$ cat src/rtl/load_align_pipe.sv
// load_align_pipe
//   Load-data aligner/extender between the data-memory read port and the
//   register-file write mux. Picks the addressed byte, half or 32-bit lane
//   out of a DATA_W-bit memory word, sign- or zero-extends it, flags
//   misaligned and illegal loads, and carries a destination tag. A main
//   output register plus one skid register give 1-cycle latency and full
//   throughput under back-pressure.
//
// Ports
//   clk         in   clock, rising edge
//   reset_n     in   asynchronous active-low reset
//   in_valid    in   load result presented
//   in_ready    out  block can accept (registered)
//   in_mode     in   000 full, 001 lb, 010 lh, 011 lbu, 100 lhu,
//                    101 lw32, 110 lwu, 111 illegal
//   in_addr_lo  in   byte offset within the memory word
//   in_data     in   raw memory word
//   in_tag      in   destination tag
//   out_valid   out  result valid
//   out_ready   in   consumer accepts
//   out_data    out  aligned, extended result (0 on error)
//   out_tag     out  tag of the result
//   out_err     out  bit0 misaligned, bit1 illegal mode
//   err_count   out  saturating count of accepted loads with an error
//   clr_count   in   synchronous clear of err_count (wins over increment)
module load_align_pipe #(
  parameter int DATA_W = 32,
  parameter int TAG_W  = 5,
  parameter int CNT_W  = 16
) (
  input  logic                          clk,
  input  logic                          reset_n,
  input  logic                          in_valid,
  output logic                          in_ready,
  input  logic [2:0]                    in_mode,
  input  logic [$clog2(DATA_W/8)-1:0]   in_addr_lo,
  input  logic [DATA_W-1:0]             in_data,
  input  logic [TAG_W-1:0]              in_tag,
  output logic                          out_valid,
  input  logic                          out_ready,
  output logic [DATA_W-1:0]             out_data,
  output logic [TAG_W-1:0]              out_tag,
  output logic [1:0]                    out_err,
  output logic [CNT_W-1:0]              err_count,
  input  logic                          clr_count
);

  localparam int OFS_W = $clog2(DATA_W/8);

  localparam logic [2:0] MODE_FULL = 3'b000;
  localparam logic [2:0] MODE_LB   = 3'b001;
  localparam logic [2:0] MODE_LH   = 3'b010;
  localparam logic [2:0] MODE_LBU  = 3'b011;
  localparam logic [2:0] MODE_LHU  = 3'b100;
  localparam logic [2:0] MODE_LW   = 3'b101;
  localparam logic [2:0] MODE_LWU  = 3'b110;

  // Lane masks; with DATA_W=32 the 32-bit mask is all ones, so lw32/lwu
  // collapse to a plain full-word pass-through.
  localparam logic [DATA_W-1:0] MASK8  = DATA_W'(8'hFF);
  localparam logic [DATA_W-1:0] MASK16 = DATA_W'(16'hFFFF);
  localparam logic [DATA_W-1:0] MASK32 = DATA_W'(32'hFFFF_FFFF);

  localparam logic [CNT_W-1:0] CNT_MAX = {CNT_W{1'b1}};

  // Keep the lane bits and fill everything above with the sign bit or zero.
  function automatic logic [DATA_W-1:0] extend(
    input logic [DATA_W-1:0] v,
    input logic [DATA_W-1:0] m,
    input logic              sign_bit,
    input logic              signed_mode
  );
    if (signed_mode && sign_bit) begin
      extend = v | ~m;
    end else begin
      extend = v & m;
    end
  endfunction

  logic [DATA_W-1:0] w_shift;
  logic [DATA_W-1:0] w_lane;
  logic              w_misalign;
  logic              w_illegal;
  logic [1:0]        w_err;
  logic [DATA_W-1:0] w_result;
  logic              w_in_fire;
  logic              w_out_fire;

  logic              r_in_ready;
  logic              r_main_valid;
  logic [DATA_W-1:0] r_main_data;
  logic [TAG_W-1:0]  r_main_tag;
  logic [1:0]        r_main_err;
  logic              r_skid_valid;
  logic [DATA_W-1:0] r_skid_data;
  logic [TAG_W-1:0]  r_skid_tag;
  logic [1:0]        r_skid_err;
  logic [CNT_W-1:0]  r_err_count;

  // Move the addressed byte to bit 0 so every lane starts at the LSB.
  assign w_shift = in_data >> {in_addr_lo, 3'b000};

  // Lane selection, extension and alignment/illegal-mode checks.
  always_comb begin
    w_lane     = {DATA_W{1'b0}};
    w_misalign = 1'b0;
    w_illegal  = 1'b0;
    case (in_mode)
      MODE_FULL: begin
        w_lane     = in_data;
        w_misalign = (in_addr_lo != {OFS_W{1'b0}});
      end
      MODE_LB:  w_lane = extend(w_shift, MASK8, w_shift[7], 1'b1);
      MODE_LBU: w_lane = extend(w_shift, MASK8, w_shift[7], 1'b0);
      MODE_LH: begin
        w_lane     = extend(w_shift, MASK16, w_shift[15], 1'b1);
        w_misalign = in_addr_lo[0];
      end
      MODE_LHU: begin
        w_lane     = extend(w_shift, MASK16, w_shift[15], 1'b0);
        w_misalign = in_addr_lo[0];
      end
      MODE_LW: begin
        w_lane     = extend(w_shift, MASK32, w_shift[31], 1'b1);
        w_misalign = (in_addr_lo[1:0] != 2'b00);
      end
      MODE_LWU: begin
        w_lane     = extend(w_shift, MASK32, w_shift[31], 1'b0);
        w_misalign = (in_addr_lo[1:0] != 2'b00);
      end
      default: w_illegal = 1'b1;
    endcase
    w_err = {w_illegal, w_misalign};
    if (w_err != 2'b00) begin
      w_result = {DATA_W{1'b0}};
    end else begin
      w_result = w_lane;
    end
  end

  assign w_in_fire  = in_valid & r_in_ready;
  assign w_out_fire = r_main_valid & out_ready;

  // Main/skid pipeline. in_ready is simply "skid will be empty", registered.
  always_ff @(posedge clk or negedge reset_n) begin
    if (!reset_n) begin
      r_in_ready   <= 1'b1;
      r_main_valid <= 1'b0;
      r_main_data  <= {DATA_W{1'b0}};
      r_main_tag   <= {TAG_W{1'b0}};
      r_main_err   <= 2'b00;
      r_skid_valid <= 1'b0;
      r_skid_data  <= {DATA_W{1'b0}};
      r_skid_tag   <= {TAG_W{1'b0}};
      r_skid_err   <= 2'b00;
    end else if (!r_main_valid || w_out_fire) begin
      // Main slot frees up: oldest pending entry (skid first) moves in.
      if (r_skid_valid) begin
        r_main_valid <= 1'b1;
        r_main_data  <= r_skid_data;
        r_main_tag   <= r_skid_tag;
        r_main_err   <= r_skid_err;
        r_skid_valid <= 1'b0;
        r_in_ready   <= 1'b1;
      end else if (w_in_fire) begin
        r_main_valid <= 1'b1;
        r_main_data  <= w_result;
        r_main_tag   <= in_tag;
        r_main_err   <= w_err;
      end else begin
        r_main_valid <= 1'b0;
      end
    end else if (w_in_fire) begin
      // Main stalled: park the new result in the skid slot and close input.
      r_skid_valid <= 1'b1;
      r_skid_data  <= w_result;
      r_skid_tag   <= in_tag;
      r_skid_err   <= w_err;
      r_in_ready   <= 1'b0;
    end else begin
      r_skid_valid <= r_skid_valid;
    end
  end

  // Saturating error counter; clear beats a same-cycle increment.
  always_ff @(posedge clk or negedge reset_n) begin
    if (!reset_n) begin
      r_err_count <= {CNT_W{1'b0}};
    end else if (clr_count) begin
      r_err_count <= {CNT_W{1'b0}};
    end else if (w_in_fire && (w_err != 2'b00) && (r_err_count != CNT_MAX)) begin
      r_err_count <= r_err_count + {{(CNT_W-1){1'b0}}, 1'b1};
    end else begin
      r_err_count <= r_err_count;
    end
  end

  assign in_ready  = r_in_ready;
  assign out_valid = r_main_valid;
  assign out_data  = r_main_data;
  assign out_tag   = r_main_tag;
  assign out_err   = r_main_err;
  assign err_count = r_err_count;

endmodule

$ cat config.mk
export PLATFORM = asap7
export DESIGN_NAME = load_align_pipe
export DESIGN_NICKNAME = d
export VERILOG_FILES = /design/src/rtl/load_align_pipe.sv
export SDC_FILE = /design/constraint.sdc
export NUM_CORES = 1
export LEC_CHECK = 0
export ABC_CLOCK_PERIOD_IN_PS = 500
export BUFFER_PORTS_ARGS = -buffer_cell BUFx2_ASAP7_75t_R
export CAP_MARGIN = 20
export CORE_ASPECT_RATIO = 1.25
export CORE_MARGIN = 1
export CORE_UTILIZATION = 64
export CORNER = BC
export CTS_BUF_LIST = BUFx4_ASAP7_75t_R BUFx8_ASAP7_75t_R
export DETAILED_ROUTE_END_ITERATION = 8
export PLACE_DENSITY = 0.95
export SYNTH_ARGS = -nofsm -noshare
export SYNTH_HDL_FRONTEND = slang
export SYNTH_SLANG_ARGS = --single-unit
$ cat constraint.sdc
# times in ps, capacitances in fF
create_clock -name clk -period 500 [get_ports clk]
set_clock_uncertainty 5 [all_clocks]
set_input_delay 50 -clock clk [delete_from_list [all_inputs] [get_ports clk]]
set_output_delay 50 -clock clk [all_outputs]
set_load 1 [all_outputs]
==> reports/qor.csv, run 1 <==
stage;metric;value;unit
die;I/O pin total;104;
clock_network;clock tree from TritonCTS;built;
hold_path;launch point of the worst hold path;in_tag[3];
timing;Tmin final;271;ps
die;Core Rows;47;
setup_path;endpoint required time on the critical path;540;ps
route;routed vias/inst;7.39;
power_and_ir_drop;Power Density;10900;mW/mm^2
timing;relative slew slack;22.4;%
setup_path;Top delay family on crit path;buffers and inverters;
hold_path;Hold/Removal Path Class;in -> reg;
clock_network;number of setup buffers added after CTS;0;
layout;number of diodes added for antenna fixing;0;
setup_path;Worst path slowest cell;AND3x4;
die;Core Box Area;130;sq um
die;vertical die dimension;14.9;um
logic_synthesis;number of different library cells in the post-synthesis netlist;39;
setup_path;Reg-to-Reg Start;out_valid;
layout;Final Instance Count excl. Fillers;896;
setup_path;worst reg2reg path endpoint;out_data[22];
clock_network;number of buffers added to fix hold violations after cts;0;
timing;setup repair after global routing missed its margin;no;
timing;final count of negative-setup-slack endpoints;0;
timing;final number of max-transition violations;0;
power_and_ir_drop;worst-case vdd ir drop;6.66;mV
die;Die Footprint;184;sq um
power_and_ir_drop;final total power;1070;uW
layout;fraction of layout cells with a size suffix above 1;30.2;%
route;number of vias after detailed routing;6621;
layout;Finished Core Util;75.5;%
logic_synthesis;instance count of the mapped netlist;629;
hold_path;Hold Path Stages;2;
grt;largest net degree at the start of global routing;66;
grt;global-route wire length before repair;3020;um
grt;remaining global-route overflow;0;
timing;Final Cycle Share;54.3;%
placement;buffers added on ports;103;
clock_network;cts bufs inserted;9;
layout;Final nets;844;
power_and_ir_drop;Static Leakage;0.0470;uW
placement;post-placement setup slack;201;ps
die;width of the chip;12.3;um
grt;total routing usage reported by global routing;12.5;%
route;total DRC errors in the routed layout;0;
setup_path;Critical Path, Cell by Cell;NOR2x1, BUFx3, AOI21x1, BUFx3, AND3x4, AO21x2;
clock_network;Clock Sinks;97;
setup_path;largest fanout on the critical path;40;
route;routed wire length;1860;um
setup_path;critical path startpoint category;register;
clock_network;master cell of the clock root buffer;BUFx4;
logic_synthesis;number of warnings printed during yosys synthesis;1;
setup_path;worst setup path endpoint;out_data[22];
clock_network;number of H-tree branching levels;3;
logic_synthesis;area of the mapped netlist;85.3;sq um
setup_path;buffers and inverters on the worst path;2;
clock_network;clock latency at the later pin of the worst-skew pair;50;ps
flow_run;max-capacitance violation count;0;
setup_path;data arrival time at the worst-slack endpoint;312;ps
setup_path;startpoint of the most critical setup path;out_valid;
logic_synthesis;sequential element share of the synthesized area;43.1;%
logic_synthesis;mean instance size in the synthesized netlist;0.136;sq um
timing;Setup WS post-layout;229;ps
timing;FMAX;3680;MHz
logic_synthesis;count of state elements after synthesis;97;
setup_path;Worst path max stage delay;58;ps
setup_path;most numerous cell on the critical path;BUFx3;
placement;RD Place Congestion;0.580;
timing;count of final hold-check violations;0;
die;starting utilization of the core area;65.5;%
timing;accumulated negative setup slack;0;ps
placement;number of cells after detailed placement;880;
route;number of nets with antenna violations after routing;0;
route;first-pass iteration count of the detailed router;4;
clock_network;Clock transition at path regs;24;ps
route;violation count after the first detailed-routing iteration;280;
grt;number of global-route vias before repair;6210;
placement;detailed placer's ending HPWL;1360;um
clock_network;Resized Gates After CTS;0;
setup_path;flop-to-flop setup slack;229;ps
run_status;run status;finished clean;
layout;Layout Area Growth over Synthesis;15.2;%
timing;Slew @ Worst Pin;248;ps
setup_path;worst setup path class;reg -> reg;
setup_path;number of stages on the worst setup path;6;
setup_path;crit end category;register;
setup_path;Reg2Reg Depth;6;
clock_network;clock tree buffer depth;2;
route;detailed-route wire length per cell;2.07;um
-- per-stage QoR --
step	instance area, sq um	hold slack, ps
2_1_floorplan	89.5	19.2
3_3_place_gp	96.2	33.2
3_5_place_dp	96.2	33.8
4_1_cts	98.3	6.10
5_1_grt	98.3	4.79
6_report	98.3	6.08
-- flip-flops by register name, summed over array words and instances (netlist names) --
signal        count
out_data         32
r_skid_data      32
err_count        16
out_tag           5
r_skid_tag        5
out_err           2
r_skid_err        2
in_ready          1
out_valid         1
r_skid_valid      1
-- routing by layer --
metal | GRT usage (%) | wire, um
M7 | 0 | 0
M6 | 0 | 0
M5 | 2.78 | 49
M4 | 3.13 | 279
M3 | 27.4 | 1000
M2 | 27.3 | 530
-- power by group --
part | switching, uW | total, uW | internal, uW | leakage [uW]
combinational | 218 | 433 | 215 | 0.0355
clock | 113 | 169 | 55.8 | 0.00128
sequential | 78.7 | 470 | 392 | 0.0103
total | 410 | 1070 | 662 | 0.0470
-- logic make-up after synthesis --
| group | Yosys count | share of synthesized area, % |
|---|---|---|
| AOI/OAI and AO/OA | 220 | 29.0 |
| xor gates and xnor gates | 1 | 0.188 |
| other | 1 | 0.0513 |
| buffers and inverters | 144 | 9.60 |
| DFF | 97 | 43.1 |
| and+or+nand+nor | 166 | 18.1 |
-- area by class of cell --
class | count | area (sq um)
tap | 94 | 2.74
multi-input combinational | 387 | 40.3
clock inverter | 7 | 1.17
fill | 622 | 31.9
sequential | 97 | 36.8
tie | 97 | 4.24
timing repair buffer | 107 | 7.86
clock buffer | 9 | 0.919
inverter | 98 | 4.30
-- cell usage after synthesis --
| library cell | instances | share of area (%) |
|---|---|---|
| DFFASRHQNx1 | 97 | 43 |
| INVx1 | 97 | 5.0 |
| OR3x1 | 50 | 5.1 |
| AO21x1 | 41 | 4.2 |
| AO22x1 | 37 | 5.7 |
| OAI21x1 | 37 | 5.1 |
| BUFx2 | 33 | 2.8 |
| AO21x2 | 30 | 3.6 |
| OA21x2 | 24 | 2.9 |
| NAND2x1 | 23 | 2.4 |
| OA211x2 | 21 | 2.9 |
| AND2x2 | 20 | 2.1 |
| AND3x1 | 16 | 1.6 |
| NOR2x1 | 15 | 1.5 |
| OR4x1 | 12 | 1.4 |
| AOI21x1 | 11 | 1.5 |
| OR2x2 | 11 | 1.1 |
| AO221x1 | 8 | 1.4 |
| BUFx3 | 7 | 0.72 |
| BUFx6f | 6 | 1.0 |
| AND4x2 | 4 | 0.55 |
| AND5x1 | 3 | 0.41 |
| AO32x1 | 3 | 0.41 |
| AOI22x1 | 3 | 0.51 |
| OAI22x1 | 3 | 0.51 |
| AND4x1 | 2 | 0.24 |
| NAND3x1 | 2 | 0.38 |
| OR4x2 | 2 | 0.27 |
| AND2x4 | 1 | 0.17 |
| AND3x4 | 1 | 0.24 |
| AO22x2 | 1 | 0.17 |
| AOI211x1 | 1 | 0.21 |
| INVx2 | 1 | 0.068 |
| NOR3x1 | 1 | 0.19 |
| OR2x4 | 1 | 0.14 |
| OR3x2 | 1 | 0.12 |
| OR5x1 | 1 | 0.14 |
| TIEHIx1 | 1 | 0.051 |
| XOR2x2 | 1 | 0.19 |
-- worst min-delay path by stage --
stage | endpoint
after floorplan | in_ready
after global placement | r_skid_data[7]
after detailed placement | r_skid_data[7]
after CTS | r_skid_tag[3]
after global routing | r_skid_tag[3]
final | r_skid_tag[3]
-- cells in the final DEF, fill, tap and decap left out, types with 2 or more instances in the layout --
master,count
AND2x2,20
AND3x1,16
AND4x1,2
AND4x2,4
AND5x1,3
AO21x1,41
AO21x2,30
AO221x1,8
AO22x1,37
AO32x1,3
AOI21x1,11
AOI22x1,3
BUFx2,103
BUFx3,4
BUFx4,9
CKINVDCx6p67,2
DFFASRHQNx1,97
INVx1,97
INVx4,3
INVx5,2
NAND2x1,23
NAND3x1,2
NOR2x1,15
OA211x2,21
OA21x2,24
OAI21x1,37
OAI22x1,3
OR2x2,11
OR3x1,50
OR4x1,12
OR4x2,2
TIEHIx1,97
(Power assumes the default switching activity.)
==> run 2, diff against run 1 <==
Settings changed: ABC_CLOCK_PERIOD_IN_PS 500 to 255, CORE_UTILIZATION 64 to 59.
Clock period 500 ps to 255 ps, I/O delays scaled along.
==> reports/qor.csv, run 2 (same netlist as run 1, synthesis figures left out) <==
stage;metric;value;unit;change
setup_path;endpoint required time on the critical path;287;ps;-253 ps
setup_path;largest fanout on the critical path;11;;-73%
route;detailed-route wire length per cell;2.07;um;-0.42%
timing;Tmin final;222;ps;-49.5 ps
clock_network;Clock transition at path regs;23;ps;-2 ps
placement;RD Place Congestion;0.554;;-4.5%
layout;Final nets;882;;+4.5%
die;starting utilization of the core area;60.3;%;-5.2 points
setup_path;Reg2Reg Depth;5;;-1
route;number of nets with antenna violations after routing;0;;unchanged
layout;Layout Area Growth over Synthesis;19.0;%;
timing;final number of max-transition violations;0;;unchanged
route;routed wire length on M3;1030;um;+3.4%
die;Core Rows;49;;+4.3%
die;Core Box Area;141;sq um;+8.6%
placement;buffers added on ports;103;;unchanged
timing;relative slew slack;69.4;%;+47 points
power_and_ir_drop;Power Density;21000;mW/mm^2;+93%
layout;most frequent cells in the layout;BUFx2, INVx1, DFFASRHQNx1, TIEHIx1, OR3x1;;
layout;Finished Core Util;71.8;%;-3.7 points
timing;accumulated negative setup slack;0;ps;unchanged
placement;detailed placer's ending HPWL;1420;um;+4.4%
grt;remaining global-route overflow;0;;unchanged
power_and_ir_drop;worst-case vdd ir drop;9.65;mV;+45%
timing;FMAX;4510;MHz;+22%
die;vertical die dimension;15.4;um;+3.6%
route;number of vias after detailed routing;6789;;+2.5%
route;routed wire length;1940;um;+4.2%
hold_path;Hold/Removal Path Class;in -> reg;;
setup_path;worst setup path class;reg -> reg;;
route;routed vias/inst;7.24;;-2.1%
setup_path;critical path startpoint category;register;;
timing;Fin Hold WS;2.53;ps;-3.55 ps
route;first-pass iteration count of the detailed router;4;;unchanged
setup_path;data arrival time at the worst-slack endpoint;254;ps;-58 ps
timing;Setup WS post-layout;33.1;ps;-196 ps
route;violation count after the first detailed-routing iteration;262;;-6.4%
clock_network;Clock Sinks;97;;unchanged
route;detailed-routing wirelength on M2;579;um;+9.2%
run_status;run status;finished clean;;
placement;post-placement setup slack;31.8;ps;-169 ps
layout;most common cell after layout, fill and taps aside;BUFx2;;
setup_path;crit end category;register;;
power_and_ir_drop;final total power;2140;uW;+99%
grt;total routing usage reported by global routing;11.9;%;-0.59 points
timing;count of final hold-check violations;0;;unchanged
clock_network;clock tree buffer depth;2;;unchanged
timing;setup repair after global routing missed its margin;no;;
route;M4 routed WL;276;um;-1.1%
hold_path;Hold Path Stages;3;;+1
grt;number of global-route vias before repair;6259;;+0.79%
clock_network;number of H-tree branching levels;3;;unchanged
power_and_ir_drop;Static Leakage;0.0494;uW;+5.0%
timing;Final Cycle Share;87.0;%;+33 points
layout;number of diodes added for antenna fixing;0;;unchanged
clock_network;Resized Gates After CTS;0;;unchanged
flow_run;max-capacitance violation count;0;;unchanged
route;total DRC errors in the routed layout;0;;unchanged
die;I/O pin total;104;;unchanged
clock_network;cts bufs inserted;9;;unchanged
die;Die Footprint;197;sq um;+7.2%
clock_network;clock tree from TritonCTS;built;;
clock_network;clock latency at the later pin of the worst-skew pair;51;ps;about the same
layout;fraction of layout cells with a size suffix above 1;33.3;%;+3.2 points
die;width of the chip;12.8;um;+3.5%
grt;global-route wire length before repair;3100;um;+2.4%
timing;Slew @ Worst Pin;98.0;ps;-150 ps
timing;final count of negative-setup-slack endpoints;0;;unchanged
clock_network;master cell of the clock root buffer;BUFx4;;
grt;largest net degree at the start of global routing;40;;-39%
[run 2: changes by cell type in the layout (fill, tap and decap cells not counted)]
cell,change
INVx5,+2
BUFx6f,+2
BUFx3,+7
BUFx2,+29
INVx4,-3
CKINVDCx6p67,-1
BUFx8,+1
CKINVDCx5p33,+1
[run 2: stage by stage]
| stage | std cells | instance area, sq um |
|---|---|---|
| finish | 938 | 102 |
| global route | 938 | 102 |
| floorplan | 725 | 89.5 |
| global placement | 893 | 97.3 |
| detailed placement | 893 | 97.3 |
| CTS | 938 | 102 |
[run 2: power by group]
group	switching, uW	internal, uW	leakage (uW)
logic	435	435	0.0377
registers	154	767	0.0103
clock network	221	125	0.00137
[run 2: final timing paths]
| kind | end | from | slack [ps] |
|---|---|---|---|
| max in group asynchronous | out_data[22] | reset_n | 189 |
| min in group asynchronous | in_ready | reset_n | 10 |
| min reg2reg | in_ready | in_ready | 34 |
| min | r_skid_data[15] | in_data[15] | 3 |
| max reg2reg | err_count[2] | err_count[8] | 33 |
| max | err_count[2] | err_count[8] | 33 |
[run 2: per-layer routing]
layer	track usage (%)	up-vias	part of all wire, %
M7	0	-	0
M3	25.3	607	53
M2	26.7	3636	30
M4	3.28	55	14
M5	2.55	0	2.5
M1	-	2491	-
M6	0	0	0
[run 2: repair_timing]
action | in CTS | in global routing
hold buffers | 29 | 0
hold endpoints to repair | 61 | 0
setup buffers | 0 | 0
[run 2: layout make-up]
type,instances,area (sq um)
multi-input cells,387,40.3
fillers,701,39.9
flip-flops and latches,97,36.8
repair buffers,145,10.9
inverters,98,4.30
tie cells,97,4.24
well taps,98,2.86
clock buffers,10,1.09
clock inverters,6,1.08
[run 2: worst max-delay path: stages (launching register included)]
cell,delay [ps]
DFFASRHQNx1,56
OR4x2,42
OR4x2,45
NAND2x1,18
OR3x1,22
AND3x1,21
==> run 3, diff against run 2 <==
Settings changed: ABC_CLOCK_PERIOD_IN_PS 255 to 200, CORE_UTILIZATION 59 to 53, HOLD_SLACK_MARGIN set to 8.0, PLACE_DENSITY 0.95 to 0.91.
Clock period 255 ps to 200 ps, I/O delays scaled along.
==> reports/qor.csv, run 3 (same netlist as run 1, synthesis figures left out) <==
stage;metric;value;unit;change
run_status;run status;complete, but fails checks;;
run_status;violated checks;setup timing;;
die;width of the chip;13.3;um;+4.6%
layout;Final nets;950;;+7.7%
layout;total non-filler cell area in the finished layout;108;sq um;+6.3%
placement;total cell area at the placement stage;101;sq um;+4.0%
timing;Fin Hold WS;7.96;ps;+5.43 ps
layout;Fillers;777;;+11%
clock_network;clock tree buffer depth;2;;unchanged
route;detailed-route wire length per cell;1.95;um;-5.5%
setup_path;Worst path max stage delay;46;ps;-10 ps
die;Core Box Area;158;sq um;+12%
setup_path;buffers and inverters on the worst path;0;;unchanged
route;routed wire length;1980;um;+1.9%
placement;RD Place Congestion;0.543;;-1.9%
setup_path;startpoint of the most critical setup path;err_count[0];;
layout;number of diodes added for antenna fixing;0;;unchanged
setup_path;critical path startpoint category;register;;
timing;final number of max-transition violations;0;;unchanged
setup_path;largest fanout on the critical path;6;;-5
setup_path;worst setup path class;reg -> reg;;
setup_path;Worst path slowest cell;OR4x2;;
flow_run;max-capacitance violation count;0;;unchanged
timing;Setup WS post-layout;-5.62;ps;-38.7 ps
power_and_ir_drop;Static Leakage;0.0563;uW;+14%
die;Core Rows;52;;+6.1%
setup_path;data arrival time at the worst-slack endpoint;237;ps;-16 ps
timing;relative slew slack;74.4;%;+5.0 points
layout;fraction of layout cells with a size suffix above 1;38.8;%;+5.4 points
layout;multi-input gate area in the final layout;41.1;sq um;+1.8%
grt;number of global-route vias before repair;6496;;+3.8%
grt;remaining global-route overflow;0;;unchanged
die;vertical die dimension;16.2;um;+4.8%
die;I/O pin total;104;;unchanged
setup_path;Critical Path, Cell by Cell;OR5x1, OR4x2, AND5x2, NAND2x1, AND3x1;;
timing;setup repair after global routing missed its margin;yes;;
clock_network;clock latency at the later pin of the worst-skew pair;50;ps;about the same
setup_path;Top delay family on crit path;simple AND/OR/NAND/NOR gates;;
setup_path;endpoint required time on the critical path;232;ps;-55 ps
timing;Slew @ Worst Pin;81.9;ps;-16.2 ps
route;routed vias/inst;6.97;;-3.6%
layout;Seq. cell area;36.8;sq um;unchanged
timing;Final Cycle Share;103;%;+16 points
route;total DRC errors in the routed layout;0;;unchanged
clock_network;master cell of the clock root buffer;BUFx4;;
placement;post-placement setup slack;-12.0;ps;-43.8 ps
route;number of vias after detailed routing;7058;;+4.0%
grt;global-route wire length before repair;3130;um;+0.97%
setup_path;crit end category;register;;
placement;buffers added on ports;103;;unchanged
clock_network;cts bufs inserted;9;;unchanged
grt;total routing usage reported by global routing;11.0;%;-0.86 points
clock_network;Clock transition at path regs;22;ps;about the same
power_and_ir_drop;Power Density;25500;mW/mm^2;+21%
setup_path;Reg-to-Reg Start;err_count[0];;
clock_network;number of H-tree branching levels;3;;unchanged
timing;FMAX;4860;MHz;+7.9%
hold_path;launch point of the worst hold path;out_ready;;
route;number of nets with antenna violations after routing;0;;unchanged
power_and_ir_drop;worst-case vdd ir drop;15.2;mV;+57%
timing;Tmin final;206;ps;-16.3 ps
layout;Layout Area Growth over Synthesis;26.6;%;
hold_path;Hold/Removal Path Class;in -> reg;;
grt;largest net degree at the start of global routing;38;;-5.0%
clock_network;Clock Sinks;97;;unchanged
timing;final count of negative-setup-slack endpoints;12;;+12
route;violation count after the first detailed-routing iteration;254;;-3.1%
die;starting utilization of the core area;53.9;%;-6.5 points
clock_network;clock tree from TritonCTS;built;;
layout;most common cell after layout, fill and taps aside;BUFx2;;
timing;count of final hold-check violations;0;;unchanged
die;Die Footprint;216;sq um;+9.7%
route;first-pass iteration count of the detailed router;4;;unchanged
placement;detailed placer's ending HPWL;1430;um;+0.61%
power_and_ir_drop;final total power;2760;uW;+29%
layout;most frequent cells in the layout;BUFx2, INVx1, DFFASRHQNx1, TIEHIx1, OR3x1;;
-- run 3: stage by stage --
step	cells	util, %	TNS [ps]
floorplan	725	-	-22.4
global placement	934	63.8	-21.4
detailed placement	934	63.8	-41.7
CTS	1009	67.9	-10.6
global route	1012	68.2	-89.8
finish	1012	68.2	-32.8
-- run 3: area by class of cell --
type / instances / area share, %
multi-input combinational: 388 / 38.0
sequential: 97 / 34.0
timing repair buffer: 212 / 15.5
inverter: 98 / 3.98
tie: 97 / 3.93
tap: 104 / 2.81
clock buffer: 11 / 1.11
clock inverter: 5 / 0.621
-- run 3: worst register-to-register path: cells and delay by family (launching register included) --
kind	cells	stage delay, ps
DFF	1	46
and+or+nand+nor	5	143
-- run 3: final timing paths --
path | cells after the start | slack, ps | endpoint
worst max-delay path | 5 | -6 | err_count[9]
max in group asynchronous | 5 | 137 | out_data[22]
worst min register to register | 1 | 35 | r_skid_data[7]
worst min-delay path | 4 | 8 | in_ready
min in group asynchronous | 5 | 11 | in_ready
worst max register to register | 5 | -6 | err_count[9]
-- run 3: what timing repair did --
item / 4_1_cts / 5_1_grt
cloned: 1 / 0
resized for setup: 2 / 2
hold endpoints to repair: 76 / 1
setup endpoints to repair: 14 / 14
hold buffers: 52 / 1
setup buffers: 6 / 2
pin swaps: 11 / 8
-- run 3: routing by layer --
metal / up-vias / track usage, % / share of wire, % / wire length, um
M5: 0 / 2.54 / 2.7 / 53
M3: 600 / 24.1 / 54 / 1070
M4: 62 / 2.92 / 14 / 267
M7: - / 0 / 0 / 0
M2: 3766 / 24.0 / 30 / 585
M6: 0 / 0 / 0 / 0
M1: 2630 / - / - / -
-- run 3: report_power, final --
group	internal, uW	switching (uW)
Sequential	978	196
Combinational	599	562
Clock	160	263
